File: config.mk
export PLATFORM = ihp-sg13g2
export DESIGN_NAME = insn_fetch
export DESIGN_NICKNAME = d
export VERILOG_FILES = /design/src/rtl/insn_fetch.sv
export SDC_FILE = /design/constraint.sdc
export NUM_CORES = 1
export LEC_CHECK = 0
export ABC_AREA = 1
export BUFFER_PORTS_ARGS = -buffer_cell sg13g2_buf_2
export CORE_MARGIN = 20
export CORE_UTILIZATION = 55
export CTS_BUF_LIST = sg13g2_buf_4 sg13g2_buf_8
export DETAILED_ROUTE_END_ITERATION = 16
export HOLD_SLACK_MARGIN = 0.06
export PLACE_DENSITY = 0.87
export REMOVE_ABC_BUFFERS = 1
export SLEW_MARGIN = 40
export SYNTH_ARGS = -nofsm -noshare
export SYNTH_HDL_FRONTEND = slang
export SYNTH_SLANG_ARGS = --single-unit
export TNS_END_PERCENT = 30
File: constraint.sdc
create_clock -name clk -period 3.48 [get_ports clk]
set_clock_uncertainty 0.2 [all_clocks]
set_input_delay 0.348 -clock clk [delete_from_list [all_inputs] [get_ports clk]]
set_output_delay 0.348 -clock clk [all_outputs]
set_load 0.01 [all_outputs]
File: src/rtl/insn_fetch.sv
// Instruction fetch front end: sequential word requests, 2-entry {pc, insn} buffer,
// redirect flush of in-flight responses. Define MIG_FETCH_TRACE_EN for a text trace.
module insn_fetch #(
    parameter int                    ADDR_WIDTH = 32,
    parameter logic [ADDR_WIDTH-1:0] BOOT_ADDR  = 32'h0000_1000
) (
    input  logic                  clk,
    input  logic                  rst,
    input  logic                  stall,
    input  logic                  redirect_valid,
    input  logic [ADDR_WIDTH-3:0] redirect_pc,
    output logic                  mem_req_valid,
    input  logic                  mem_req_ready,
    output logic [ADDR_WIDTH-3:0] mem_req_addr,
    input  logic                  mem_rsp_valid,
    input  logic [31:0]           mem_rsp_data,
    output logic                  fetch_en,
    output logic [ADDR_WIDTH-3:0] fetch_pc,
    output logic [31:0]           insn
);

    localparam int         AW       = ADDR_WIDTH - 2;
    localparam logic [1:0] ST_BOOT  = 2'd0;
    localparam logic [1:0] ST_RUN   = 2'd1;
    localparam logic [1:0] ST_FLUSH = 2'd2;

    logic [1:0]    state_q, state_d;
    logic [AW-1:0] req_pc_q, req_pc_d;
    logic [1:0]    out_q, out_d;
    logic [1:0]    drop_q, drop_d;
    logic [1:0]    cnt_q, cnt_d;
    logic          head_q, head_d;
    logic [AW-1:0] pc_mem_q [0:1];
    logic [AW-1:0] pc_mem_d [0:1];
    logic [31:0]   data_mem_q [0:1];
    logic [31:0]   data_mem_d [0:1];

    logic          pop_s;
    logic          push_s;
    logic          accept_s;
    logic          wr_idx_s;
    logic [2:0]    level_s;
    logic [1:0]    drop_next_s;
    logic [AW-1:0] oldest_pc_s;

    // A slot freed by this cycle's pop may be reserved immediately, giving one insn per cycle.
    assign pop_s         = (cnt_q != 2'd0) && !stall && !redirect_valid;
    assign level_s       = {1'b0, out_q} + {1'b0, cnt_q} - {2'b00, pop_s};
    assign mem_req_valid = (state_q == ST_RUN) && !redirect_valid && (level_s < 3'd2);
    assign accept_s      = mem_req_valid && mem_req_ready;
    assign push_s        = (state_q == ST_RUN) && mem_rsp_valid && !redirect_valid;
    assign wr_idx_s      = head_q ^ cnt_q[0];
    // Requests since the last redirect are consecutive, so the oldest one trails req_pc.
    assign oldest_pc_s   = req_pc_q - AW'(out_q);
    assign drop_next_s   = out_q + drop_q - {1'b0, mem_rsp_valid};

    assign mem_req_addr  = req_pc_q;
    assign fetch_en      = pop_s;
    assign fetch_pc      = pc_mem_q[head_q];
    assign insn          = data_mem_q[head_q];

    // Next-state logic for the sequencer, request counter and buffer.
    always_comb begin
        state_d    = state_q;
        req_pc_d   = req_pc_q;
        out_d      = out_q;
        drop_d     = drop_q;
        cnt_d      = cnt_q;
        head_d     = head_q;
        pc_mem_d   = pc_mem_q;
        data_mem_d = data_mem_q;
        if (redirect_valid) begin
            req_pc_d = redirect_pc;
            out_d    = 2'd0;
            cnt_d    = 2'd0;
            drop_d   = drop_next_s;
            if (drop_next_s != 2'd0) begin
                state_d = ST_FLUSH;
            end else begin
                state_d = ST_RUN;
            end
        end else begin
            case (state_q)
                ST_BOOT: begin
                    state_d = ST_RUN;
                end
                ST_RUN: begin
                    if (accept_s) begin
                        req_pc_d = req_pc_q + {{(AW-1){1'b0}}, 1'b1};
                    end else begin
                        req_pc_d = req_pc_q;
                    end
                    if (push_s) begin
                        pc_mem_d[wr_idx_s]   = oldest_pc_s;
                        data_mem_d[wr_idx_s] = mem_rsp_data;
                    end else begin
                        pc_mem_d = pc_mem_q;
                    end
                    out_d  = out_q + {1'b0, accept_s} - {1'b0, push_s};
                    cnt_d  = cnt_q + {1'b0, push_s} - {1'b0, pop_s};
                    head_d = head_q ^ pop_s;
                end
                ST_FLUSH: begin
                    if (mem_rsp_valid) begin
                        drop_d = drop_q - 2'd1;
                        if (drop_q == 2'd1) begin
                            state_d = ST_RUN;
                        end else begin
                            state_d = ST_FLUSH;
                        end
                    end else begin
                        drop_d = drop_q;
                    end
                end
                default: begin
                    state_d = ST_BOOT;
                end
            endcase
        end
    end

    // State registers with asynchronous active-low reset.
    always_ff @(posedge clk or negedge rst) begin
        if (!rst) begin
            state_q    <= ST_BOOT;
            req_pc_q   <= BOOT_ADDR[ADDR_WIDTH-1:2];
            out_q      <= 2'd0;
            drop_q     <= 2'd0;
            cnt_q      <= 2'd0;
            head_q     <= 1'b0;
            pc_mem_q   <= '{default: '0};
            data_mem_q <= '{default: '0};
        end else begin
            state_q    <= state_d;
            req_pc_q   <= req_pc_d;
            out_q      <= out_d;
            drop_q     <= drop_d;
            cnt_q      <= cnt_d;
            head_q     <= head_d;
            pc_mem_q   <= pc_mem_d;
            data_mem_q <= data_mem_d;
        end
    end

`ifdef MIG_FETCH_TRACE_EN
    // Text trace of delivered instructions and redirects.
    always_ff @(posedge clk) begin
        if (fetch_en) begin
            $display("%0t Fetch: pc:%h, data:%h", $time, {fetch_pc, 2'b00}, insn);
        end
        if (rst && redirect_valid) begin
            $display("%0t Fetch: redirect pc:%h", $time, {redirect_pc, 2'b00});
        end
    end
`else
    // Trace disabled: no output, identical cycle behaviour.
`endif

endmodule
==> results of run 1 <==
-- cell type report --
cell class                      instances  area [um^2]  area share
Inverter                              108          588      0.0316
Clock inverter                          3         16.3    0.000879
Sequential cell                       163         7990       0.430
Multi-Input combinational cell        584         5820       0.313
Timing Repair Buffer                  306         3010       0.162
Clock buffer                           49         1160      0.0622
-- what timing repair did --
| item | in CTS | in global routing |
|---|---|---|
| setup buffers | 0 | 0 |
| hold buffers | 51 | 2 |
| gates resized for setup | 0 | 1 |
| setup endpoints to repair | 0 | 2 |
| endpoints found under the hold margin | 81 | 2 |
-- layer usage --
| layer | up-vias | part of all wire |
|---|---|---|
| Metal1 | 3727 | - |
| Metal2 | 3184 | 0.53 |
| Metal3 | 179 | 0.43 |
| Metal4 | 0 | 0.034 |
| Metal5 | - | 0 |
-- registers in the layout, summed over array words and instances (netlist names) --
| name | flops |
|---|---|
| data_mem_q | 64 |
| pc_mem_q | 60 |
| mem_req_addr | 30 |
| cnt_q | 2 |
| drop_q | 2 |
| out_q | 2 |
| state_q | 2 |
| head_q | 1 |
-- stage by stage --
stage | utilization | setup slack, ns | setup TNS (ns)
after detailed placement | 0.636 | 0.436 | 0
after CTS | 0.713 | 0.421 | 0
final | 0.715 | 0.410 | 0
after global placement | 0.636 | 0.596 | 0
after global routing | 0.715 | 0.120 | 0
after floorplan | - | -0.781 | -62.75
-- power breakdown --
part | switching [mW] | internal [mW]
combinational | 0.741 | 0.666
clock | 0.544 | 1.03
sequential | 0.211 | 3.35
-- kinds of logic (layout without fill, tap and decap cells) --
logic type / count (synthesis) / in the layout / synth area share
buffers and inverters: 161 / 466 / 0.0684
muxes: 66 / 66 / 0.0808
xor gates and xnor gates: 36 / 36 / 0.0353
AOI/OAI and AO/OA: 202 / 202 / 0.127
DFF: 163 / 163 / 0.539
and+or+nand+nor: 280 / 280 / 0.149
-- worst paths after layout --
kind,to,depth (start not counted),from
max,mem_req_addr[29],14,mem_req_addr[0]
min,mem_req_addr[8],3,redirect_pc[8]
max reg2reg,mem_req_addr[29],14,mem_req_addr[0]
min reg2reg,data_mem_q[32],2,data_mem_q[32]
max in group asynchronous,mem_req_addr[10],5,rst
min in group asynchronous,data_mem_q[45],1,rst
-- tightest hold or removal path, cell delays in order --
cell and delay [ns]:
buf_2 0.06, a22oi_1 0.07, o21ai_1 0.04
-- synthesized netlist by cell type, drive strengths merged (14+ instances only) --
cell type	number
dfrbpq	163
xnor2	31
nand3	24
a22oi	25
mux2	66
a21oi	52
buf	53
nor3	14
nand2	150
nor2	69
inv	108
o21ai	123
==> impl_metrics.ini, run 1 <==
[outcome]
status = complete, but fails checks
violations = max-fanout violations

[synthesis]
synth_warnings = 1
syn_area_per_cell_um2 = 16.3
ys_top_cells_by_area = dfrbpq_1, mux2_1, o21ai_1
seq_area_frac_synth = 0.539
synth_top_area_share = 0.539
synth_area_leader_cell = dfrbpq_1
syn_inst = 908
synthesis.area_mm2 = 0.0148
synth-seq-cells = 163
ys.flop_type = dfrbpq_1
ys_types = 25

[route]
post_drt_wl_per_cell_um = 26.0
wl_metal3_um = 13600
drt-metal2-wl_um = 16800
totalWireLength_um = 31500
vias_per_cell = 5.85
vias = 7090
wl_metal4_um = 1070
route.detailed.drc = 0
ant_nets = 0
first_pass_iters = 4
drtIter0Drc = 359

[grt]
antenna_found_initial = 0
grt_use_metal4 = 0.00433
first_global_vias = 7259
track_usage = 0.0994
grt_pass1_wl_um = 48500
grt_max_degree = 17
grtUsagemetal2 = 0.255
grt.busiest_layer = Metal2
grt.overflow.total = 0
grtUsagemetal3 = 0.151

[placement]
place_area_mm2 = 0.0165
hpwl_um = 23300
gp_congestion = 0.549
io_buffers = 161
placedCellCount = 1108

[floorplan]
die_width_um = 204
io_pins = 162
row_count = 42
die_area_mm2 = 0.0417
taps = 0
start_util = 0.570
core_area_mm2 = 0.0260
die_h_um = 204

[clocking]
clkLatencyLatePin_ns = 0.30
clk_pin_slew_ns = 0.03
clock-sinks = 163
numCtsBuffers = 49
clk_path_buf_depth = 3
cts_tree = built
cts_max_level = 5
clockRootBuffer = buf_8

[layout]
antenna_cells = 0
layout_common_cells = dfrbpq_1, buf_2, nand2_1
post-route-cell-area_mm2 = 0.0186
drive_gt1_frac = 0.181
final_common_cell = dfrbpq_1
nNetsFinal = 1280
fillCellCount = 1115
fin_cells = 1213
syn2layout_area_growth_pct = 25.4

[critical_path]
end_kind = register
cp_max_fo = 8
crit_family = simple AND/OR/NAND/NOR gates
cpMostUsedCell = nor3_2
crit_type = register to register
slowest_stage = dfrbpq_1
slowest_delay_ns = 0.28
cp.arrival_ns = 3.05
crit_buf_inv = 0
crit_chain = nand3_1 > nor3_2 > nand4_1 > nor3_2 > nand4_1 > nor3_2 > nand4_1 > nor3_2 > nand4_1 > nor3_2 > nand3_1 > nand2b_2 > nand3_1 > nand2_1
critPathLaunchType = register
reg2reg_slack_ns = 0.41
cp.required_ns = 3.46

[timing]
relSlewSlack = 0.754
drv_slew = 0
fin_crit_ns = 3.07
fmax_mhz = 326
drv_fanout = 1
setup_violations = 0
holdWs_ns = 0.0840
grt_setup_unrepaired = no
fin_crit_sh = 0.882
hold_violations = 0
worstMarginPinSlew_ns = 0.616

[power_and_ir_drop]
fin_total_pwr_mw = 6.54
irDropWorstVdd_mv = 3.72
p_per_area_mw_per_mm2 = 352
cellLeakagePower_nw = 609

[job]
max_cap_violations = 0

[hold_path]
hold_path_class = input pin to register
(Power assumes the default switching activity.)
==> inputs of run 2 (changes only) <==
--- a/config.mk
+++ b/config.mk
@@ -7,6 +7,7 @@
 export LEC_CHECK = 0
 export ABC_AREA = 1
 export BUFFER_PORTS_ARGS = -buffer_cell sg13g2_buf_2
+export CORE_ASPECT_RATIO = 0.5
 export CORE_MARGIN = 20
 export CORE_UTILIZATION = 55
 export CTS_BUF_LIST = sg13g2_buf_4 sg13g2_buf_8
==> run 2 against run 1 <==
- the flow still finishes with violations (max-fanout violations)
- worst setup slack got worse by 0.10 ns
- critical endpoint is now pc_mem_q[59]
- sequential share of layout area up 0.36 points
- count of clock-buffer cells in the layout stayed put
- via count increased by 5.2%
- global-route usage rose by 0.20 points
- combinational power hardly changed
- highest routed layer unchanged
- utilization up 1.0 points
- non-clock buffer count decreased by 7
- power up 0.44%
- die area rose by 1.9%
- critical path depth grew 5
==> impl_metrics.ini, run 2 (synthesis results as in run 1) <==
[power_and_ir_drop]
cellLeakagePower_nw = 589
p_per_area_mw_per_mm2 = 357
irDropWorstVdd_mv = 4.62
fin_total_pwr_mw = 6.57

[grt]
first_global_vias = 7275
grtUsagemetal3 = 0.127
grtUsagemetal2 = 0.295
grt_use_metal4 = 0.00478
grt_pass1_wl_um = 50900
grt_max_degree = 17
grt.busiest_layer = Metal2
grt.overflow.total = 0
antenna_found_initial = 0
track_usage = 0.101

[timing]
drv_slew = 0
holdWs_ns = 0.0716
timing.final.ws_setup_ns = 0.306
hold_violations = 0
tns_ns = 0
relSlewSlack = 0.825
drv_fanout = 1
grt_setup_unrepaired = no
worstMarginPinSlew_ns = 0.439
fmax_mhz = 315
fin_crit_sh = 0.912
setup_violations = 0
fin_crit_ns = 3.17

[hold_path]
hold_path_class = input pin to register
hold_depth = 3
min_delay_worst_endpoint = data_mem_q[42]
hp-start = mem_rsp_data[10]

[layout]
fillCellCount = 1038
post-route-cell-area_mm2 = 0.0184
top_register = data_mem_q
fin_cells = 1206
largest_reg_flops = 64
nNetsFinal = 1273
antenna_cells = 0
layout_common_cells = buf_2, dfrbpq_1, nand2_1
drive_gt1_frac = 0.183
syn2layout_area_growth_pct = 24.4
final_common_cell = buf_2
fin_util = 0.725

[route]
first_pass_iters = 5
post_drt_wl_per_cell_um = 27.2
vias_per_cell = 6.18
ant_nets = 0
drtIter0Drc = 561
route.detailed.drc = 0
totalWireLength_um = 32800
vias = 7458

[critical_path]
critPathLaunchType = register
reg2reg_slack_ns = 0.31
crit_type = register to register
end_kind = register
reg2reg_from = out_q[0]
cp.arrival_ns = 3.14
r2r_cells = 19
cp_max_fo = 4
r2r_end = pc_mem_q[59]
cp.required_ns = 3.44

[clocking]
clk_pin_slew_ns = 0.03
clockRootBuffer = buf_8
clkLatencyLatePin_ns = 0.30
cts_max_level = 5
numCtsBuffers = 49
clock-sinks = 163
postCtsResizedCells = 0
clk_path_buf_depth = 3
cts_tree = built

[floorplan]
die_width_um = 272
core_area_mm2 = 0.0254
die_area_mm2 = 0.0425
start_util = 0.583
die_h_um = 156
row_count = 29
io_pins = 162
taps = 0

[placement]
gp_congestion = 0.473
place_area_mm2 = 0.0165
placedCellCount = 1109
post-place-ws_ns = 0.368
hpwl_um = 24300
io_buffers = 161

[outcome]
status = complete, but fails checks
violations = max-fanout violations

[job]
max_cap_violations = 0
## run 2: report_power, final
group,total [mW],switching (mW),internal (mW)
clock network,1.59,0.558,1.03
logic,1.42,0.758,0.661
registers,3.56,0.215,3.35
## run 2: worst max-delay path, stage by stage (launching register included)
cell      delay [ns]
dfrbpq_1        0.22
inv_1           0.10
nor2_1          0.11
nor2_1          0.06
a21oi_1         0.14
nand3_1         0.22
or3_1           0.22
nor2_1          0.11
nand2_1         0.10
nor2_1          0.12
nand2_1         0.14
nor3_1          0.30
inv_1           0.12
nor2_1          0.11
inv_1           0.06
nor4_1          0.31
nand2_1         0.16
xnor2_1         0.13
nand2_1         0.07
o21ai_1         0.05
## run 2: worst max path at each step
stage	start	endpoint	slack (ns)	depth (start not counted)
floorplan	head_q	pc_mem_q[0]	-0.78	3
global placement	mem_req_addr[1]	pc_mem_q[29]	0.56	17
detailed placement	mem_req_addr[0]	mem_req_addr[29]	0.37	14
CTS	mem_req_addr[0]	mem_req_addr[29]	0.37	14
global route	out_q[0]	pc_mem_q[59]	0.0008	19
finish	out_q[0]	pc_mem_q[59]	0.31	19
## run 2: what timing repair did
action | CTS | global route
endpoints found under the hold margin | 73 | 0
hold buffers | 43 | 0
setup buffers | 0 | 2
setup endpoints to repair | 0 | 3
## run 2: layer usage
| metal | up-vias | wire [um] |
|---|---|---|
| Metal3 | 310 | 11400 |
| Metal5 | - | 0 |
| Metal1 | 3711 | - |
| Metal2 | 3437 | 19500 |
| Metal4 | 0 | 1890 |
## run 2: final cells by class
type,instances,area (um^2),share of cell area
Sequential cell,163,7990,0.433
Inverter,108,588,0.0319
Clock inverter,3,16.3,0.000886
Clock buffer,49,1160,0.0627
Timing Repair Buffer,299,2860,0.155
Multi-Input combinational cell,584,5820,0.316
==> inputs of run 3 (changes only) <==
--- a/config.mk
+++ b/config.mk
@@ -9,11 +9,11 @@
 export BUFFER_PORTS_ARGS = -buffer_cell sg13g2_buf_2
 export CORE_ASPECT_RATIO = 0.5
 export CORE_MARGIN = 20
-export CORE_UTILIZATION = 55
+export CORE_UTILIZATION = 30
 export CTS_BUF_LIST = sg13g2_buf_4 sg13g2_buf_8
 export DETAILED_ROUTE_END_ITERATION = 16
 export HOLD_SLACK_MARGIN = 0.06
-export PLACE_DENSITY = 0.87
+export PLACE_DENSITY = 0.49
 export REMOVE_ABC_BUFFERS = 1
 export SLEW_MARGIN = 40
 export SYNTH_ARGS = -nofsm -noshare
==> run 3 against run 2 <==
- the run still ends with max-fanout violations unresolved
- cell area grew 1.1%
- non-clock buffer count grew 9
- combinational power is essentially flat
- fmax grew 2.2%
- critical path type unchanged
==> impl_metrics.ini, run 3 (synthesis results as in run 1) <==
[outcome]
status = complete, but fails checks
violations = max-fanout violations

[route]
totalWireLength_um = 33900
route.detailed.drc = 0
vias = 6940
post_drt_wl_per_cell_um = 27.9
drtIter0Drc = 331
ant_nets = 0
vias_per_cell = 5.71
first_pass_iters = 4

[layout]
final_common_cell = buf_2
nNetsFinal = 1282
antenna_cells = 0
drive_gt1_frac = 0.184
largest_reg_flops = 64
fillCellCount = 3057
fin_util = 0.392
layout_common_cells = buf_2, dfrbpq_1, nand2_1
top_register = data_mem_q
syn2layout_area_growth_pct = 25.7

[floorplan]
die_width_um = 354
die_h_um = 197
taps = 0
core_area_mm2 = 0.0475
io_pins = 162
row_count = 40
die_area_mm2 = 0.0698
start_util = 0.312

[clocking]
clock-sinks = 163
cts_tree = built
clockRootBuffer = buf_8
numCtsBuffers = 49
postCtsSetupRepairBufs = 0
clk_path_buf_depth = 3
clk_pin_slew_ns = 0.03
cts_max_level = 5
clkLatencyLatePin_ns = 0.31

[critical_path]
cpMostUsedCell = nor3_2
crit_buf_inv = 0
crit_type = register to register
cp.arrival_ns = 3.10
setup.worst_path.start = mem_req_addr[0]
crit_chain = nand3_1 > nor3_2 > nand4_1 > nor3_2 > nand4_1 > nor3_2 > nand4_1 > nor3_2 > nand4_1 > nor3_2 > nand3_1 > nand2b_2 > nand3_1 > nand2_1
critPathLaunchType = register
cp.required_ns = 3.47
slowest_stage = nand4_1
end_kind = register
reg2reg_from = mem_req_addr[0]
crit_family = simple AND/OR/NAND/NOR gates
reg2reg_slack_ns = 0.37
cp_max_fo = 8
slowest_delay_ns = 0.29

[timing]
fin_crit_ns = 3.11
holdWs_ns = 0.0813
worstMarginPinSlew_ns = 0.531
setup_violations = 0
hold_violations = 0
drv_slew = 0
fmax_mhz = 322
drv_fanout = 1
fin_crit_sh = 0.893
relSlewSlack = 0.788
grt_setup_unrepaired = yes

[hold_path]
hp-start = redirect_pc[18]
hold_path_class = input pin to register

[power_and_ir_drop]
cellLeakagePower_nw = 1900
p_per_area_mw_per_mm2 = 353
irDropWorstVdd_mv = 10.2

[placement]
io_buffers = 161
gp_congestion = 0.467
hpwl_um = 26200

[grt]
track_usage = 0.0633
grt_max_degree = 17
antenna_found_initial = 0
grt.overflow.total = 0
first_global_vias = 7361
grt_pass1_wl_um = 52300

[job]
max_cap_violations = 0
## run 3: repair_timing
item	4_1_cts	5_1_grt
gates resized for setup	0	1
hold endpoints to repair	87	2
setup endpoints to repair	0	6
hold buffers	55	2
## run 3: worst paths after layout
kind / to / cells past startpoint
setup reg to reg: mem_req_addr[29] / 14
min in group asynchronous: out_q[1] / 2
hold / removal: mem_req_addr[18] / 3
setup / recovery: mem_req_addr[29] / 14
hold reg to reg: data_mem_q[50] / 2
max in group asynchronous: data_mem_q[8] / 5
## run 3: tightest hold or removal path: stages
cell and delay [ns]:
buf_2 0.05, a22oi_1 0.08, o21ai_1 0.05
## run 3: routing by layer
layer / wire, um / track usage / vias up / share of wire
Metal5: 6 / 0 / - / 0.00018
Metal2: 20600 / 0.173 / 3139 / 0.61
Metal3: 12900 / 0.0897 / 67 / 0.38
Metal4: 410 / 0 / 2 / 0.012
Metal1: - / - / 3732 / -
## run 3: per-stage QoR
stage | total power, mW | setup TNS (ns) | setup slack, ns | std cells | area (um^2)
4_1_cts | 6.64 | 0 | 0.375 | 1213 | 18600
3_3_place_gp | 4.95 | 0 | 0.528 | 1106 | 16500
5_1_grt | 6.89 | -0.119 | -0.0442 | 1215 | 18600
3_5_place_dp | 4.97 | 0 | 0.387 | 1106 | 16500
2_1_floorplan | 4.31 | -62.75 | -0.781 | 855 | 14400
6_report | 6.56 | 0 | 0.373 | 1215 | 18600
## run 3: final cells by class
type                       instances  area, um^2  share of cell area
clock buffer                      49        1160              0.0621
clock inverter                     3        16.3            0.000877
inverter                         108         588              0.0316
multi-input combinational        584        5820               0.313
sequential                       163        7990               0.429
timing repair buffer             308        3050               0.164
## run 3: power by group
part | switching [mW] | internal (mW)
registers | 0.202 | 3.34
logic | 0.739 | 0.668
clock network | 0.576 | 1.03
total | 1.52 | 5.05
